This design was run with modified .lib files in place of the original ASAP7 PDK's. Gate delays, capacitances and power were changed (see the excerpt below), so these are not the results of the original ASAP7. The PDK's .lef, .gds and wire RC files are unchanged.

[src/rtl/i2s_rx_frontend_if.sv]
// Pin/sample bundle for the I2S receive front end.
// master = the front end itself; slave = the ADC/DSP side.
interface i2s_rx_frontend_if #(
  parameter int SAMPLE_BITS = 16
);
  logic                   enable;
  logic                   adc_data;
  logic                   bclk;
  logic                   lrck;
  logic [SAMPLE_BITS-1:0] left_sample;
  logic [SAMPLE_BITS-1:0] input_sample;
  logic                   sample_valid;
  logic                   sample_clock;

  modport master (
    input  enable, adc_data,
    output bclk, lrck, left_sample, input_sample, sample_valid, sample_clock
  );

  modport slave (
    output enable, adc_data,
    input  bclk, lrck, left_sample, input_sample, sample_valid, sample_clock
  );
endinterface

[src/rtl/i2s_rx_frontend.sv]
// I2S master receiver: generates bclk/lrck, deserialises left/right words, strobes the DSP.
// Optional `I2S_RX_MONO_MIX_EN: input_sample carries (left + right) >>> 1 instead of right.
module i2s_rx_frontend #(
  parameter int CLK_DIV     = 8,
  parameter int SLOT_BITS   = 32,
  parameter int SAMPLE_BITS = 16
) (
  input  logic              clock,
  input  logic              reset,
  i2s_rx_frontend_if.master bus
);
  localparam int DIV_W  = $clog2(CLK_DIV);
  localparam int BIT_W  = $clog2(SLOT_BITS);
  localparam int SC_LEN = SLOT_BITS * CLK_DIV;
  localparam int SC_W   = $clog2(SC_LEN);

  typedef enum logic [1:0] {IDLE, LEFT, RIGHT} state_t;

  typedef struct packed {
    logic [SAMPLE_BITS-1:0] left;
    logic [SAMPLE_BITS-1:0] right;
  } frame_t;

  state_t                 state_q, state_d;
  logic [DIV_W-1:0]       div_q;
  logic [BIT_W-1:0]       bit_q;
  logic                   bclk_q, lrck_q;
  logic [1:0]             sync_q;
  frame_t                 shift_q;
  logic [SAMPLE_BITS-1:0] left_q, out_q;
  logic                   valid_q, sclk_q;
  logic [SC_W-1:0]        sc_cnt_q;

  logic data_s, running, tc, rise_tick, fall_tick, slot_end, capture, latch;
  logic [SAMPLE_BITS-1:0] right_full;

  assign data_s    = sync_q[1];
  // The divider starts in the IDLE cycle that sees enable, so the first rise lands CLK_DIV clocks later.
  assign running   = (state_q != IDLE) || bus.enable;
  assign tc        = running && (div_q == DIV_W'(CLK_DIV - 1));
  assign rise_tick = tc && !bclk_q;
  assign fall_tick = tc && bclk_q;
  assign slot_end  = fall_tick && (bit_q == BIT_W'(SLOT_BITS - 1));
  assign capture   = rise_tick && (state_q != IDLE) && (bit_q != '0) &&
                     (bit_q <= BIT_W'(SAMPLE_BITS));
  assign latch     = capture && (state_q == RIGHT) && (bit_q == BIT_W'(SAMPLE_BITS));
  assign right_full = {shift_q.right[SAMPLE_BITS-2:0], data_s};

  function automatic logic [SAMPLE_BITS-1:0] mix(input logic [SAMPLE_BITS-1:0] l,
                                                 input logic [SAMPLE_BITS-1:0] r);
`ifdef I2S_RX_MONO_MIX_EN
    logic signed [SAMPLE_BITS:0] sum;
    sum = $signed({l[SAMPLE_BITS-1], l}) + $signed({r[SAMPLE_BITS-1], r});
    return sum[SAMPLE_BITS:1];
`else
    logic [SAMPLE_BITS-1:0] unused_l;
    unused_l = l;
    return r;
`endif
  endfunction

  always_ff @(posedge clock or negedge reset) begin
    if (!reset) state_q <= IDLE;
    else        state_q <= state_d;
  end

  always_comb begin
    state_d = state_q;
    unique case (state_q)
      IDLE:    if (bus.enable) state_d = LEFT;
      LEFT:    if (slot_end)   state_d = RIGHT;
      RIGHT:   if (slot_end)   state_d = bus.enable ? LEFT : IDLE;
      default: state_d = IDLE;
    endcase
  end

  // Bit clock, word select and slot position.
  always_ff @(posedge clock or negedge reset) begin
    if (!reset) begin
      div_q  <= '0;
      bclk_q <= 1'b0;
      bit_q  <= '0;
      lrck_q <= 1'b0;
    end else begin
      if (!running || tc) div_q <= '0;
      else                div_q <= div_q + 1'b1;
      if (tc) bclk_q <= ~bclk_q;
      if (fall_tick) bit_q <= slot_end ? '0 : bit_q + 1'b1;
      if (slot_end)  lrck_q <= (state_d == RIGHT);
    end
  end

  always_ff @(posedge clock or negedge reset) begin
    if (!reset) sync_q <= '0;
    else        sync_q <= {sync_q[0], bus.adc_data};
  end

  // Deserialise, then publish both channels together once the last right bit arrives.
  always_ff @(posedge clock or negedge reset) begin
    if (!reset) begin
      shift_q <= '0;
      left_q  <= '0;
      out_q   <= '0;
      valid_q <= 1'b0;
    end else begin
      valid_q <= latch;
      if (capture) begin
        if (state_q == LEFT) shift_q.left  <= {shift_q.left[SAMPLE_BITS-2:0], data_s};
        else                 shift_q.right <= right_full;
      end
      if (latch) begin
        left_q <= shift_q.left;
        out_q  <= mix(shift_q.left, right_full);
      end
    end
  end

  // Frame-rate strobe: rises the clock after sample_valid, high for one slot.
  always_ff @(posedge clock or negedge reset) begin
    if (!reset) begin
      sclk_q   <= 1'b0;
      sc_cnt_q <= '0;
    end else if (state_q == IDLE) begin
      sclk_q   <= 1'b0;
      sc_cnt_q <= '0;
    end else if (valid_q) begin
      sclk_q   <= 1'b1;
      sc_cnt_q <= SC_W'(SC_LEN - 1);
    end else if (sclk_q) begin
      if (sc_cnt_q == '0) sclk_q <= 1'b0;
      else                sc_cnt_q <= sc_cnt_q - 1'b1;
    end
  end

  assign bus.bclk         = bclk_q;
  assign bus.lrck         = lrck_q;
  assign bus.left_sample  = left_q;
  assign bus.input_sample = out_q;
  assign bus.sample_valid = valid_q;
  assign bus.sample_clock = sclk_q;
endmodule
[src/flat_wrapper.sv]
// flat-port wrapper written by rule: the top's interface ports become plain ports
module i2s_rx_frontend_flat 
#(
  parameter int CLK_DIV     = 8,
  parameter int SLOT_BITS   = 32,
  parameter int SAMPLE_BITS = 16
)
  (clock, reset, bus_enable, bus_adc_data, bus_bclk, bus_lrck, bus_left_sample, bus_input_sample, bus_sample_valid, bus_sample_clock);
  i2s_rx_frontend_if #(.SAMPLE_BITS(SAMPLE_BITS)) bus_i ();
  input  logic clock;
  input  logic reset;
  input wire logic [$bits(bus_i.enable)-1:0] bus_enable;
  input wire logic [$bits(bus_i.adc_data)-1:0] bus_adc_data;
  output wire logic [$bits(bus_i.bclk)-1:0] bus_bclk;
  output wire logic [$bits(bus_i.lrck)-1:0] bus_lrck;
  output wire logic [$bits(bus_i.left_sample)-1:0] bus_left_sample;
  output wire logic [$bits(bus_i.input_sample)-1:0] bus_input_sample;
  output wire logic [$bits(bus_i.sample_valid)-1:0] bus_sample_valid;
  output wire logic [$bits(bus_i.sample_clock)-1:0] bus_sample_clock;
  assign bus_i.enable = bus_enable;
  assign bus_i.adc_data = bus_adc_data;
  assign bus_bclk = bus_i.bclk;
  assign bus_lrck = bus_i.lrck;
  assign bus_left_sample = bus_i.left_sample;
  assign bus_input_sample = bus_i.input_sample;
  assign bus_sample_valid = bus_i.sample_valid;
  assign bus_sample_clock = bus_i.sample_clock;
  i2s_rx_frontend #(.CLK_DIV(CLK_DIV), .SLOT_BITS(SLOT_BITS), .SAMPLE_BITS(SAMPLE_BITS)) u_core (.clock(clock), .reset(reset), .bus(bus_i));
endmodule
[config.mk]
export PLATFORM = asap7
export DESIGN_NAME = i2s_rx_frontend_flat
export DESIGN_NICKNAME = d
export VERILOG_FILES = /design/src/rtl/i2s_rx_frontend_if.sv /design/src/rtl/i2s_rx_frontend.sv /design/src/flat_wrapper.sv
export SDC_FILE = /design/constraint.sdc
export NUM_CORES = 1
export LEC_CHECK = 0
export BUFFER_PORTS_ARGS = -buffer_cell BUFx2_ASAP7_75t_R
export CORE_MARGIN = 1.5
export CORE_UTILIZATION = 59
export CORNER = WC
export DETAILED_ROUTE_END_ITERATION = 8
export PLACE_DENSITY = 0.87
export SLEW_MARGIN = 5
export SYNTH_ARGS = -nofsm -noshare
export SYNTH_HDL_FRONTEND = slang
export SYNTH_SLANG_ARGS = --single-unit
export WC_NLDM_LIB_FILES = /design/modified/asap7sc7p5t_AO_RVT_SS_nldm_211120.lib /design/modified/asap7sc7p5t_INVBUF_RVT_SS_nldm_220122.lib /design/modified/asap7sc7p5t_OA_RVT_SS_nldm_211120.lib /design/modified/asap7sc7p5t_SIMPLE_RVT_SS_nldm_211120.lib /design/modified/asap7sc7p5t_SEQ_RVT_SS_nldm_220123.lib
[constraint.sdc]
# times in ps, capacitances in fF
create_clock -name clock -period 265 [get_ports clock]
set_input_delay 26.5 -clock clock [delete_from_list [all_inputs] [get_ports clock]]
set_output_delay 26.5 -clock clock [all_outputs]
set_load 10 [all_outputs]
[asap7_excerpts/config.mk]
# Excerpt of asap7/config.mk
# The design's config.mk overrides what is set with ?=.
export DONT_USE_CELLS          = *x1p*_ASAP7* *xp*_ASAP7*
export DONT_USE_CELLS          += SDF* ICG*
export PLACE_DENSITY ?= 0.60
export MIN_ROUTING_LAYER       ?= M2
export MIN_CLK_ROUTING_LAYER   ?= M4
export MAX_ROUTING_LAYER       ?= M7
[asap7_excerpts/tech.lef]
# Excerpt of asap7/lef/asap7_tech_1x_201209.lef
LAYER M1
  TYPE ROUTING ;
  DIRECTION VERTICAL ;
  PITCH 0.036 ;
  WIDTH 0.018 ;
END M1
LAYER M2
  TYPE ROUTING ;
  DIRECTION HORIZONTAL ;
  WIDTH 0.018 ;
  PITCH 0.045 0.036 ;
END M2
LAYER M3
  TYPE ROUTING ;
  DIRECTION VERTICAL ;
  PITCH 0.036 ;
  WIDTH 0.018 ;
END M3
LAYER M4
  TYPE ROUTING ;
  DIRECTION HORIZONTAL ;
  PITCH 0.048 ;
  WIDTH 0.024 ;
END M4
LAYER M5
  TYPE ROUTING ;
  DIRECTION VERTICAL ;
  PITCH 0.048 ;
  WIDTH 0.024 ;
END M5
LAYER M6
  TYPE ROUTING ;
  DIRECTION HORIZONTAL ;
  PITCH 0.064 ;
  WIDTH 0.032 ;
END M6
LAYER M7
  TYPE ROUTING ;
  DIRECTION VERTICAL ;
  PITCH 0.064 ;
  WIDTH 0.032 ;
  TYPE ROUTING ;
  DIRECTION VERTICAL ;
END M7
# Excerpt of asap7/lef/asap7sc7p5t_28_R_1x_220121a.lef
SITE asap7sc7p5t
  CLASS CORE ;
  SIZE 0.054 BY 0.270 ;
END asap7sc7p5t
[asap7_excerpts/setRC.tcl]
# Excerpt of asap7/setRC.tcl
# Resistance in kohm and capacitance in fF, per um of wire. Final timing uses extracted values instead.
set_layer_rc -layer M2 -resistance 4.62311E-02 -capacitance 1.84542E-01
set_layer_rc -layer M3 -resistance 3.63251E-02 -capacitance 1.53955E-01
set_layer_rc -layer M4 -resistance 2.03083E-02 -capacitance 1.89434E-01
set_layer_rc -layer M5 -resistance 1.93005E-02 -capacitance 1.71593E-01
set_layer_rc -layer M6 -resistance 1.18619E-02 -capacitance 1.76146E-01
set_layer_rc -layer M7 -resistance 1.25311E-02 -capacitance 1.47030E-01
set_wire_rc -signal -resistance 3.23151E-02 -capacitance 1.73323E-01
set_wire_rc -clock -resistance 5.13971E-02 -capacitance 1.44549E-01
[asap7_excerpts/modified/cells.lib]
/* Modified .lib (not the original ASAP7 values) */
/* Excerpt of the modified library that the flow read. Cells: for some kinds of gate, the type with
   the most instances after synthesis of the first run. Some cells of the worst setup path after
   layout of the first run are included. Delay tables are given for some arcs of that path, cut to
   the rows and columns near its slews and loads. Where several tables fit an arc's edges, the
   slowest sets its delay; tables that set no delay on this path are left out. The other tables are
   samples, cut to their first index points. Units and nominal conditions, the same in each file,
   are given once. Everything else is left out. */
/* /design/modified/asap7sc7p5t_AO_RVT_SS_nldm_211120.lib (modified) */
library (asap7sc7p5t_AO_RVT_SS_nldm_211120) {
  delay_model : table_lookup;
  capacitive_load_unit (1,ff);
  leakage_power_unit : "1pW";
  time_unit : "1ps";
  voltage_unit : "1V";
  nom_voltage : 0.63;
  lu_table_template (delay_template_7x7_x1) {
    variable_1 : input_net_transition;
    variable_2 : total_output_net_capacitance;
  }
  power_lut_template (power_template_7x7_x1) {
    variable_1 : input_transition_time;
    variable_2 : total_output_net_capacitance;
  }
  cell (AOI21x1_ASAP7_75t_R) {
    area : 0.11664;
    leakage_power () {
      value : 2894.03;
    }
    pin (Y) {
      direction : output;
      function : "(!A1 * !B) + (!A2 * !B)";
      timing () {
        related_pin : "B";
        timing_sense : negative_unate;
        timing_type : combinational;
        when : "(A1 * !A2)";
        cell_fall (delay_template_7x7_x1) {
          index_1 ("10, 20");
          index_2 ("0.36, 0.72, 1.44, 2.88");
          values ( \
            "5.41937, 6.26133, 7.84462, 10.9733", \
            "7.16132, 8.24835, 10.0481, 13.1169" \
          );
        }
      }
      internal_power () {
        related_pin : "B";
        when : "(!A1 * !A2)";
        rise_power (power_template_7x7_x1) {
          index_1 ("5, 10");
          index_2 ("0.36, 0.72");
          values ( \
            "0.150489, 0.152332", \
            "0.147896, 0.148873" \
          );
        }
      }
    }
    pin (A1) {
      direction : input;
      capacitance : 1.29711;
    }
    pin (A2) {
      direction : input;
      capacitance : 1.11554;
    }
    pin (B) {
      direction : input;
      capacitance : 1.3436;
    }
  }
}
/* /design/modified/asap7sc7p5t_INVBUF_RVT_SS_nldm_220122.lib (modified) */
library (asap7sc7p5t_INVBUF_RVT_SS_nldm_211120) {
  lu_table_template (delay_template_7x7_x1) {
    variable_1 : input_net_transition;
    variable_2 : total_output_net_capacitance;
  }
  cell (BUFx2_ASAP7_75t_R) {
    area : 0.0729;
    leakage_power () {
      value : 2036.77;
    }
    pin (Y) {
      direction : output;
      function : "A";
    }
    pin (A) {
      direction : input;
      capacitance : 0.6078;
    }
  }
  cell (BUFx4f_ASAP7_75t_R) {
    area : 0.11664;
    pin (Y) {
      direction : output;
      function : "A";
      timing () {
        related_pin : "A";
        timing_sense : positive_unate;
        timing_type : combinational;
        cell_rise (delay_template_7x7_x1) {
          index_1 ("40, 80");
          index_2 ("5.76, 11.52, 23.04");
          values ( \
            "24.0046, 29.6524, 40.7217", \
            "29.7338, 35.4668, 46.5891" \
          );
        }
      }
    }
    pin (A) {
      direction : input;
      capacitance : 1.13833;
    }
  }
  cell (INVx1_ASAP7_75t_R) {
    area : 0.04374;
    leakage_power () {
      value : 982.95;
    }
    pin (Y) {
      direction : output;
      function : "!A";
      timing () {
        related_pin : "A";
        timing_sense : negative_unate;
        timing_type : combinational;
        cell_rise (delay_template_7x7_x1) {
          index_1 ("5, 10, 20");
          index_2 ("0.72, 1.44");
          values ( \
            "5.86226, 8.62775", \
            "6.90625, 9.69081", \
            "8.9739, 11.817" \
          );
        }
      }
    }
    pin (A) {
      direction : input;
      capacitance : 0.781334;
    }
  }
}
/* /design/modified/asap7sc7p5t_OA_RVT_SS_nldm_211120.lib (modified) */
library (asap7sc7p5t_OA_RVT_SS_nldm_211120) {
  lu_table_template (delay_template_7x7_x1) {
    variable_1 : input_net_transition;
    variable_2 : total_output_net_capacitance;
  }
  cell (OA21x2_ASAP7_75t_R) {
    area : 0.10206;
    leakage_power () {
      value : 3793.43;
    }
    pin (Y) {
      direction : output;
      function : "(A1 * B) + (A2 * B)";
      timing () {
        related_pin : "A1";
        timing_sense : positive_unate;
        timing_type : combinational;
        cell_rise (delay_template_7x7_x1) {
          index_1 ("5, 10, 20");
          index_2 ("1.44, 2.88");
          values ( \
            "16.0046, 19.0797", \
            "16.8161, 19.8955", \
            "18.6458, 21.7105" \
          );
        }
      }
    }
    pin (A1) {
      direction : input;
      capacitance : 0.559175;
    }
    pin (A2) {
      direction : input;
      capacitance : 0.591787;
    }
    pin (B) {
      direction : input;
      capacitance : 0.579453;
    }
  }
}
/* /design/modified/asap7sc7p5t_SIMPLE_RVT_SS_nldm_211120.lib (modified) */
library (asap7sc7p5t_SIMPLE_RVT_SS_nldm_211120) {
  lu_table_template (delay_template_7x7_x1) {
    variable_1 : input_net_transition;
    variable_2 : total_output_net_capacitance;
  }
  power_lut_template (power_template_7x7_x1) {
    variable_1 : input_transition_time;
    variable_2 : total_output_net_capacitance;
  }
  cell (AND3x1_ASAP7_75t_R) {
    area : 0.08748;
    leakage_power () {
      value : 3030.68;
    }
    pin (Y) {
      direction : output;
      function : "(A * B * C)";
      internal_power () {
        related_pin : "C";
        rise_power (power_template_7x7_x1) {
          index_1 ("5, 10");
          index_2 ("0.72, 1.44, 2.88");
          values ( \
            "0.0589628, 0.0611539, 0.0634069", \
            "0.0575557, 0.0596981, 0.0619487" \
          );
        }
      }
    }
    pin (A) {
      direction : input;
      capacitance : 0.674862;
    }
    pin (B) {
      direction : input;
      capacitance : 0.628694;
    }
    pin (C) {
      direction : input;
      capacitance : 0.627722;
    }
  }
  cell (AND3x2_ASAP7_75t_R) {
    area : 0.10206;
    pin (Y) {
      direction : output;
      function : "(A * B * C)";
      timing () {
        related_pin : "B";
        timing_sense : positive_unate;
        timing_type : combinational;
        cell_rise (delay_template_7x7_x1) {
          index_1 ("40, 80");
          index_2 ("1.44, 2.88");
          values ( \
            "39.4154, 44.6015", \
            "46.4942, 51.8971" \
          );
        }
      }
    }
    pin (A) {
      direction : input;
      capacitance : 0.674124;
    }
    pin (B) {
      direction : input;
      capacitance : 0.626663;
    }
    pin (C) {
      direction : input;
      capacitance : 0.666933;
    }
  }
  cell (AND4x2_ASAP7_75t_R) {
    area : 0.11664;
    pin (Y) {
      direction : output;
      function : "(A * B * C * D)";
      timing () {
        related_pin : "C";
        timing_sense : positive_unate;
        timing_type : combinational;
        cell_rise (delay_template_7x7_x1) {
          index_1 ("20, 40");
          index_2 ("1.44, 2.88, 5.76");
          values ( \
            "43.8878, 49.799, 59.4646", \
            "47.043, 52.9626, 62.5705" \
          );
        }
      }
    }
    pin (A) {
      direction : input;
      capacitance : 0.678859;
    }
    pin (B) {
      direction : input;
      capacitance : 0.627478;
    }
    pin (C) {
      direction : input;
      capacitance : 0.623015;
    }
    pin (D) {
      direction : input;
      capacitance : 0.644752;
    }
  }
  cell (NAND2x1_ASAP7_75t_R) {
    area : 0.08748;
    leakage_power () {
      value : 1835.82;
    }
    pin (Y) {
      direction : output;
      function : "(!A) + (!B)";
      timing () {
        related_pin : "A";
        timing_sense : negative_unate;
        timing_type : combinational;
        cell_rise (delay_template_7x7_x1) {
          index_1 ("5, 10");
          index_2 ("0.72, 1.44");
          values ( \
            "8.15195, 10.7368", \
            "9.04738, 11.6544" \
          );
        }
      }
    }
    pin (A) {
      direction : input;
      capacitance : 0.934148;
    }
    pin (B) {
      direction : input;
      capacitance : 0.933688;
    }
  }
  cell (NOR3x1_ASAP7_75t_R) {
    area : 0.16038;
    leakage_power () {
      value : 2497.21;
    }
    pin (Y) {
      direction : output;
      function : "(!A * !B * !C)";
      timing () {
        related_pin : "A";
        timing_sense : negative_unate;
        timing_type : combinational;
        cell_rise (delay_template_7x7_x1) {
          index_1 ("5, 10, 20");
          index_2 ("0.72, 1.44, 2.88");
          values ( \
            "13.3404, 17.9631, 26.9521", \
            "14.3635, 19.0363, 28.074", \
            "16.8601, 21.4033, 30.5411" \
          );
        }
      }
    }
    pin (A) {
      direction : input;
      capacitance : 1.42215;
    }
    pin (B) {
      direction : input;
      capacitance : 1.37856;
    }
    pin (C) {
      direction : input;
      capacitance : 1.32667;
    }
  }
  cell (OR3x1_ASAP7_75t_R) {
    area : 0.08748;
    leakage_power () {
      value : 2199.18;
    }
    pin (Y) {
      direction : output;
      function : "(A) + (B) + (C)";
      timing () {
        related_pin : "A";
        timing_sense : positive_unate;
        timing_type : combinational;
        cell_rise (delay_template_7x7_x1) {
          index_1 ("5, 10, 20");
          index_2 ("0.72, 1.44");
          values ( \
            "12.3205, 15.4417", \
            "13.4374, 16.574", \
            "15.6649, 18.7848" \
          );
        }
      }
    }
    pin (A) {
      direction : input;
      capacitance : 0.527212;
    }
    pin (B) {
      direction : input;
      capacitance : 0.490467;
    }
    pin (C) {
      direction : input;
      capacitance : 0.490967;
    }
  }
  cell (TIEHIx1_ASAP7_75t_R) {
    area : 0.04374;
    leakage_power () {
      value : 1.63635;
    }
    pin (H) {
      direction : output;
      function : "1";
    }
  }
  cell (XNOR2x1_ASAP7_75t_R) {
    area : 0.17496;
    pin (Y) {
      direction : output;
      function : "(A * B) + (!A * !B)";
      timing () {
        related_pin : "B";
        timing_sense : positive_unate;
        timing_type : combinational;
        when : "A";
        cell_rise (delay_template_7x7_x1) {
          index_1 ("10, 20, 40, 80");
          index_2 ("2.88, 5.76");
          values ( \
            "33.0696, 41.6947", \
            "35.2642, 43.9016", \
            "39.4473, 48.1497", \
            "46.4224, 55.3182" \
          );
        }
      }
    }
    pin (A) {
      direction : input;
      capacitance : 1.83889;
    }
    pin (B) {
      direction : input;
      capacitance : 1.85053;
    }
  }
  cell (XNOR2x2_ASAP7_75t_R) {
    area : 0.16038;
    leakage_power () {
      value : 7183.11;
    }
    pin (Y) {
      direction : output;
      function : "(A * B) + (!A * !B)";
    }
    pin (A) {
      direction : input;
      capacitance : 1.19089;
    }
    pin (B) {
      direction : input;
      capacitance : 1.1336;
    }
  }
}
/* /design/modified/asap7sc7p5t_SEQ_RVT_SS_nldm_220123.lib (modified) */
library (asap7sc7p5t_SEQ_RVT_SS_nldm_220123) {
  lu_table_template (delay_template_7x7) {
    variable_1 : input_net_transition;
    variable_2 : total_output_net_capacitance;
  }
  power_lut_template (passive_power_template_7x1) {
    variable_1 : input_transition_time;
  }
  cell (DFFASRHQNx1_ASAP7_75t_R) {
    area : 0.37908;
    leakage_power () {
      value : 8969.83;
    }
    pin (QN) {
      direction : output;
      function : "IQN";
      timing () {
        related_pin : "CLK";
        timing_sense : non_unate;
        timing_type : rising_edge;
        cell_rise (delay_template_7x7) {
          index_1 ("20, 40, 80");
          index_2 ("2.88, 5.76");
          values ( \
            "56.4328, 68.7054", \
            "60.2382, 72.5153", \
            "66.2343, 78.5114" \
          );
        }
      }
    }
    pin (CLK) {
      direction : input;
      capacitance : 0.611915;
      internal_power () {
        when : "(!D * !RESETN * !SETN * !QN)";
        rise_power (passive_power_template_7x1) {
          index_1 ("5, 10");
          values ( \
            "0.123115, 0.122204" \
          );
        }
      }
    }
    pin (D) {
      direction : input;
      capacitance : 0.744214;
    }
    pin (RESETN) {
      direction : input;
      capacitance : 0.992675;
    }
    pin (SETN) {
      direction : input;
      capacitance : 1.44724;
    }
    ff (IQN,IQNN) {
      clear : "!SETN";
      clocked_on : "CLK";
      next_state : "!D";
      preset : "!RESETN";
    }
  }
}
Results with the modified .lib:
# ---- The excerpt's cells in the synthesized netlist of the first run
# cell_type count area_um2
set synth_cell_usage {}
lappend synth_cell_usage {DFFASRHQNx1 87 32.980}
lappend synth_cell_usage {AOI21x1 66 7.698}
lappend synth_cell_usage {AND3x1 62 5.424}
lappend synth_cell_usage {INVx1 45 1.968}
lappend synth_cell_usage {OA21x2 8 0.816}
lappend synth_cell_usage {NAND2x1 8 0.700}
lappend synth_cell_usage {BUFx2 8 0.583}
lappend synth_cell_usage {XNOR2x2 7 1.123}
lappend synth_cell_usage {AND3x2 4 0.408}
lappend synth_cell_usage {OR3x1 3 0.262}
lappend synth_cell_usage {AND4x2 2 0.233}
lappend synth_cell_usage {XNOR2x1 1 0.175}
lappend synth_cell_usage {NOR3x1 1 0.160}
lappend synth_cell_usage {BUFx4f 1 0.117}
lappend synth_cell_usage {TIEHIx1 1 0.044}
lappend synth_cell_usage {{types not in the excerpt (17)} 50 5.832}
lappend synth_cell_usage {total 354 58.524}

# ---- Slew, load and delay along the final worst setup path of the first run
# With extracted wires. A load is pins plus wire; the timer also models wire resistance, so a delay can differ from the table's value at that load.
dict set report layout_launch {
  kind {register to register}
  launch_clk_at_ps 64.0
}
# cell_type arc edges input_wire_delay_ps input_transition_ps load_cap_fF cell_delay_ps t_out_ps
set layout_path_arcs {}
lappend layout_path_arcs {DFFASRHQNx1 CLK->QN rise->rise 0.0 49.0 3.43 63.7 127.7}
lappend layout_path_arcs {AND4x2 C->Y rise->rise 0.5 39.3 3.12 53.6 181.7}
lappend layout_path_arcs {XNOR2x1 B->Y rise->rise 0.2 30.8 4.43 41.9 223.7}
lappend layout_path_arcs {BUFx4f A->Y rise->rise 0.8 65.7 16.03 34.9 259.4}
lappend layout_path_arcs {AND3x2 B->Y rise->rise 5.5 44.2 1.42 40.1 305.0}
lappend layout_path_arcs {AOI21x1 B->Y rise->fall 0.1 18.3 0.95 8.4 313.5}
dict set report layout_capture {
  t_arrival_ps 313.6
  t_required_ps 321.8
  path_slack_ps 8.1
}

Results with the modified .lib:
==> results of run 1 <==
## power by group
group          switching (mW)  total [mW]  internal (mW)  leakage, nW
Sequential             0.0530       0.210          0.157          386
Combinational           0.110       0.161         0.0503          959
Clock                   0.132       0.167         0.0346         25.7
## synthesized netlist by cell type
cell         count
OA21x2           8
AND4x1           7
NAND2x1          8
AND3x4           1
AO211x2          1
BUFx6f           2
NOR2x1           1
TIEHIx1          1
AND4x2           2
AOI211x1         3
OAI21x1          3
BUFx4            2
BUFx2            8
AND3x1          62
AOI21x1         66
AND2x2           6
OA211x2          2
NAND3x1          2
AND3x2           4
BUFx3            4
XNOR2x1          1
OR3x1            3
OR4x2            2
DFFASRHQNx1     87
INVx1           45
XNOR2x2          7
OR5x1            1
BUFx5            3
AO21x1           7
BUFx4f           1
XOR2x2           3
NOR3x1           1
## per-layer routing
metal / track usage (%) / wire length (µm) / vias up
M1: - / - / 1400
M2: 16.4 / 349 / 2123
M3: 15.3 / 510 / 227
M4: 2.12 / 83 / 24
M5: 1.54 / 17 / 0
M6: 0 / 0 / 0
M7: 0 / 0 / -
## worst max-delay path: stages (launching register included)
cell	delay, ps
DFFASRHQNx1	64
AND4x2	54
XNOR2x1	42
BUFx4f	35
AND3x2	40
AOI21x1	8
## area by class of cell
class | instances | area [µm²]
multi-input combinational | 201 | 21.6
tap | 72 | 2.10
fill | 456 | 27.0
clock buffer | 12 | 1.15
timing repair buffer | 71 | 5.66
sequential | 87 | 33.0
inverter | 45 | 1.97
clock inverter | 4 | 0.306
tie | 87 | 3.81
## sequential cells by signal (all words and copies together) (netlist names)
| signal | count |
|---|---|
| u_core.bus.sample_clock | 1 |
| u_core.right_full | 15 |
| u_core.shift_q | 16 |
| u_core.state_q | 2 |
| u_core.div_q | 3 |
| u_core.bus.bclk | 1 |
| u_core.sc_cnt_q | 8 |
| u_core.bit_q | 5 |
| u_core.sync_q | 2 |
| u_core.bus.sample_valid | 1 |
| u_core.bus.lrck | 1 |
| u_core.bus.left_sample | 16 |
| u_core.bus.input_sample | 16 |
## cell families (layout without fill, tap and decap cells)
kind of cell | count (synthesis) | in the layout
and+or+nand+nor | 100 | 100
AOI/OAI and AO/OA | 90 | 90
DFF | 87 | 87
buffers and inverters | 65 | 132
xor gates and xnor gates | 11 | 11
other | 1 | 87
## what timing repair did
item	4_1_cts	5_1_grt
setup buffers	0	2
hold endpoints to repair	24	1
hold buffers	8	1
setup endpoints to repair	0	5
gates resized for setup	0	1
## worst min-delay path by stage
stage / to / slack, ps / start / depth (start not counted)
after floorplan: u_core.bit_q[0] / 11 / reset / 0
after global placement: u_core.sync_q[0] / 31 / bus_adc_data / 1
after global routing: u_core.div_q[2] / 1 / bus_enable / 3
final: u_core.bus.left_sample[14] / 5 / reset / 4
after CTS: u_core.sync_q[0] / 2 / bus_adc_data / 4
after detailed placement: u_core.sync_q[0] / 31 / bus_adc_data / 1
## layout by cell type (no fill, tap or decap), types with 3 or more instances in the layout
cell type	synthesis	final
OR3x1	3	3
AND2x2	6	6
OAI21x1	3	3
AND4x1	7	7
XOR2x2	3	3
AND3x2	4	4
BUFx4f	1	3
AOI211x1	3	3
BUFx3	4	3
AOI21x1	66	66
AND3x1	62	62
DFFASRHQNx1	87	87
TIEHIx1	1	87
INVx1	45	45
NAND2x1	8	8
BUFx2	8	71
BUFx6f	2	3
OA21x2	8	8
AO21x1	7	7
XNOR2x2	7	7
==> flow_metrics.tcl, run 1 <==
set metrics [dict create \
    hold_path_class "in -> async" \
    synth-xor-area-share_pct 3.04 \
    r2r-start "u_core.bit_q[2]" \
    cts_buffers 9 \
    drtAntennaViolNets 0 \
    fin_util_pct 72.1 \
    n_antenna_cell 0 \
    final-hold-violation-count 0 \
    fp.dieArea_um2 168 \
    synth_compound_area_share_pct 17.9 \
    final_cell_count_no_fill 579 \
    drtIter0Drc 145 \
    areaGrowthSynthToFinish_pct 18.9 \
    dp_slack_ps 16.2 \
    overflow 0 \
    viasPerCell 6.52 \
    wl_per_cell_um 1.66 \
    syn_inst 354 \
    final_nets 506 \
    row_count 36 \
    cp_max_fo 21 \
    design.core.area_um2 96.6 \
    maxSlewHeadroom_pct 64.2 \
    yosys.area.top_type_share_pct 56.4 \
    start_util_pct 60.6 \
    cp-endpoint "u_core.shift_q[16]" \
    io_pins 40 \
    max_slew.worst_pin.slew_ps 115 \
    yosysSeqAreaShare_pct 56.4 \
    cp-startpoint "u_core.bit_q[2]" \
    max_cap_violations 0 \
    syn_avg_cell_area_um2 0.165 \
    skew_ps 8.83 \
    clock.fmax_mhz 3890 \
    drt_pass1_iterations 4 \
    clock_sinks 87 \
    ys_warn_count 1 \
    finalCritPeriodShare_pct 96.9 \
    totalWireLength_um 960 \
    hold-worst-slack_ps 5.21 \
    cts_tree "built" \
    r2r-end "u_core.shift_q[16]" \
    grt_max_degree 45 \
    grt_usage_pct 7.25 \
    htree_levels 3 \
    final-setup-viol-count 0 \
    p_leak_nw 1370 \
    drc 0 \
    grt_pass1_vias 3499 \
    ff2ff_setup_slack_ps 8 \
    rsz0062_at_grt "no" \
    drv_slew 0 \
    crit_type "reg -> reg" \
    die_x_um 13.0 \
    synth-simple-area-share_pct 16.0 \
    required_ps 322 \
    synth_area_leaders "DFFASRHQNx1 (56%), AOI21x1 (13%), AND3x1 (9.3%), INVx1 (3.4%), XNOR2x2 (1.9%)" \
    worstSetupStartpointType "register" \
    max-clock-path-buffers 2 \
    place_congestion 0.520 \
    cellPowerDensity_nw_per_um2 7730 \
    drive_gt1_share_pct 24.3 \
    reg2reg_depth 5 \
    finalSetupTns_ps 0 \
    port_buffers 39 \
    clock_latency_ps 64 \
    post-route-worst-setup-slack_ps 8.14 \
    end_kind "register" \
    ys_ff_latch 87 \
    dp.cells 552 \
    place.detailed.hpwl_um 695 \
    grt_pass1_wl_mm 1.63 \
    path_clk_slew_ps 51 \
    cp.arrival_ps 314 \
    ir_drop_v 0.00399 \
    placed_area_um2 67.3 \
    synth_comb_area_leader "compound AO/OA/AOI/OAI gates" \
    synth_top_area_cell "DFFASRHQNx1" \
    final_area_um2 69.6 \
    status "finished clean" \
    synthDistinctLibCells 32 \
    die_h_um 13.0 \
    syn_area_um2 58.5 \
    vias 3774 \
    synth_fa_ha_area_share_pct 0 \
    p_total_uw 538 \
    root_buffer "BUFx2" \
    period_needed_ps 257 \
]
Power figures use the tool's default switching activity.
==> run 2: changes to the inputs <==
--- a/config.mk
+++ b/config.mk
@@ -5,9 +5,10 @@
 export SDC_FILE = /design/constraint.sdc
 export NUM_CORES = 1
 export LEC_CHECK = 0
+export ABC_AREA = 1
 export BUFFER_PORTS_ARGS = -buffer_cell BUFx2_ASAP7_75t_R
 export CORE_MARGIN = 1.5
-export CORE_UTILIZATION = 59
+export CORE_UTILIZATION = 60
 export CORNER = WC
 export DETAILED_ROUTE_END_ITERATION = 8
 export PLACE_DENSITY = 0.87
Results with the modified .lib:
==> run 2 against run 1 <==
Non-clock buffer count decreased by 13. Die area increased by 9.3%. Clock power increased by 4%. Register-to-register slack improved by 24 ps. Sequential share of layout area decreased by 4.3 points. Largest cell class unchanged. Clock-buffer cell count increased by 1. Combinational power increased by 51%. Highest routed layer unchanged. Critical endpoint is now bus_sample_valid. Sequential cell count unchanged. Synthesized cell count increased by 24%.
==> flow_metrics.tcl, run 2 <==
set metrics [dict create \
    synth_top_area_cell "DFFASRHQNx1" \
    critPathBufInv 2 \
    finalCritPeriodShare_pct 92.3 \
    p_total_uw 582 \
    ys_warn_count 1 \
    m3_usage_pct 15.7 \
    hold_depth 6 \
    fp.dieArea_um2 184 \
    hold_path_class "in -> reg" \
    holdPathEnd "u_core.div_q[1]" \
    overflow 0 \
    max_slew.worst_pin.slew_ps 119 \
    r2r-start "u_core.state_q[0]" \
    top_usage_layer "M2" \
    drc 0 \
    maxSlewHeadroom_pct 62.8 \
    ir_drop_v 0.00456 \
    post_cts_resized 0 \
    crit_type "reg -> out" \
    period_needed_ps 244 \
    grt_usage_pct 7.70 \
    rsz0062_at_grt "no" \
    drtAntennaViolNets 0 \
    p_sw_uw 356 \
    n_antenna_cell 0 \
    place.detailed.hpwl_um 778 \
    die_x_um 13.5 \
    dp_slack_ps 38.1 \
    r2r-end "u_core.shift_q[30]" \
    vias 4123 \
    wl_per_cell_um 1.64 \
    cp_cell_sequence "INVx2 -> BUFx2" \
    ff2ff_setup_slack_ps 32 \
    synth_most_common_cell "OAI21x1" \
    final_nets 579 \
    cp_slowest_cell "DFFASRHQNx1" \
    grt_util_m2_pct 17.7 \
    drive_gt1_share_pct 19.4 \
    synth_common_cells "OAI21x1 (138), INVx1 (97), DFFASRHQNx1 (87)" \
    cp.arrival_ps 218 \
    cp_max_fo 9 \
    design.core.area_um2 108 \
    final_cell_mix "OAI21x1 (138), INVx1 (97), DFFASRHQNx1 (87), TIEHIx1 (87), BUFx2 (57)" \
    drt_pass1_iterations 4 \
    post-route-worst-setup-slack_ps 20.5 \
    grt_pass1_vias 3902 \
    cpLargestDelayFamily "flip-flops" \
    finalSetupTns_ps 0 \
    fin_util_pct 70.9 \
    required_ps 239 \
    place_congestion 0.557 \
    viasPerCell 6.30 \
    power_frac_clock_pct 29.8 \
    totalWireLength_mm 1.07 \
    placed_area_um2 74.3 \
    syn_inst 440 \
    yosysSeqAreaShare_pct 49.4 \
    yosys.area.top_type_share_pct 49.4 \
    cts_tree "built" \
    worstSetupStartpointType "register" \
    drv_slew 0 \
    port_buffers 39 \
    syn_area_um2 66.7 \
    hp-start "bus_enable" \
    max_cap_violations 0 \
    final_area_um2 76.6 \
    start_util_pct 61.8 \
    grtUsagem4_pct 2.23 \
    ys.flop_type "DFFASRHQNx1" \
    cpPeakStageDelay_ps 91 \
    grt_max_degree 42 \
    clock_sinks 87 \
    drtIter0Drc 129 \
    grt_pass1_wl_mm 1.86 \
    p_comb_share_pct 41.6 \
    clock.fmax_mhz 4090 \
    final-hold-violation-count 0 \
    async_flop_share_pct 100 \
    htree_levels 3 \
    synth_area_leaders "DFFASRHQNx1 (49%), OAI21x1 (24%), INVx1 (6.4%), NAND2x1 (4.2%), NAND3x2 (2.2%)" \
    path_clk_slew_ps 48 \
    areaGrowthSynthToFinish_pct 14.8 \
    p_int_uw 225 \
    final_common_cell "OAI21x1" \
    status "finished clean" \
    end_kind "output port" \
    clock_latency_ps 63 \
    row_count 38 \
    switching_share_pct 61.2 \
    final-setup-viol-count 0 \
    cts_buffers 9 \
    syn_avg_cell_area_um2 0.152 \
    synthDistinctLibCells 26 \
    p_leak_nw 1280 \
    cellPowerDensity_nw_per_um2 7600 \
    max-clock-path-buffers 2 \
    ys_ff_latch 87 \
    seq_power_share_pct 28.5 \
    reg2reg_depth 7 \
    die_h_um 13.5 \
    root_buffer "BUFx2" \
    io_pins 40 \
    skew_ps 7.56 \
]
-- run 2: cell types whose count changed after synthesis, moves of 10 or more --
cell,before,now
OAI21x1,3,138
AOI21x1,66,2
AND3x1,62,0
INVx1,45,97
NAND2x1,8,32
INVx2,0,10
-- run 2: worst max-delay path by stage --
| stage | from | end | slack, ps | cells past startpoint |
|---|---|---|---|---|
| 3_5_place_dp | u_core.state_q[0] | u_core.shift_q[30] | 38 | 7 |
| 6_report | u_core.bus.sample_valid | bus_sample_valid | 21 | 2 |
| 4_1_cts | u_core.bus.sample_valid | bus_sample_valid | 20 | 2 |
| 5_1_grt | u_core.bus.sample_valid | bus_sample_valid | 10 | 2 |
| 3_3_place_gp | u_core.state_q[0] | u_core.right_full[15] | 43 | 7 |
| 2_1_floorplan | u_core.bus.bclk | u_core.bit_q[0] | 54 | 3 |
-- run 2: worst reg2reg max path: cells and delay by family (launching register included) --
kind / cells / stage delay, ps
simple gates: 4 / 100
flops: 1 / 69
compound gates: 2 / 20
buf+inv: 1 / 28
-- run 2: logic make-up after synthesis --
group	Yosys count	synth area share (%)
compound gates	157	27.3
xor+xnor	3	0.721
simple gates	64	11.5
other cells	1	0.0655
flops	87	49.4
buf+inv	128	11.0
-- run 2: power by group through the flow --
stage | logic [mW] | registers [mW] | clock network [mW]
finish | 0.243 | 0.166 | 0.174
global route | 0.257 | 0.169 | 0.185
CTS | 0.243 | 0.166 | 0.175
detailed placement | 0.242 | 0.170 | 0
global placement | 0.238 | 0.169 | 0
floorplan | 0.216 | 0.166 | 0
-- run 2: cell type report --
type                            instances  area (µm²)
Clock buffer                           13        1.56
Multi-Input combinational cell        224        26.4
Fill cell                             524        31.4
Tie cell                               87        3.81
Timing Repair Buffer                   58        4.69
Inverter                              108        4.91
Sequential cell                        87        33.0
Tap cell                               76        2.22
Clock inverter                          1      0.0583
-- run 2: per-stage QoR --
stage / hold WS [ps] / instances
finish: 9.60 / 654
global route: 4.76 / 654
CTS: 3.54 / 653
detailed placement: 31.2 / 631
global placement: 31.0 / 631
floorplan: 11.0 / 526
-- run 2: repair_timing --
action / 4_1_cts / 5_1_grt
setup buffers: 0 / 0
endpoints found under the hold margin: 25 / 1
hold buffers: 8 / 1
-- run 2: routing by layer --
metal | wire length, µm | up-vias
M7 | 0 | -
M5 | 23 | 0
M3 | 564 | 190
M2 | 385 | 2355
M1 | - | 1550
M4 | 97 | 28
M6 | 0 | 0
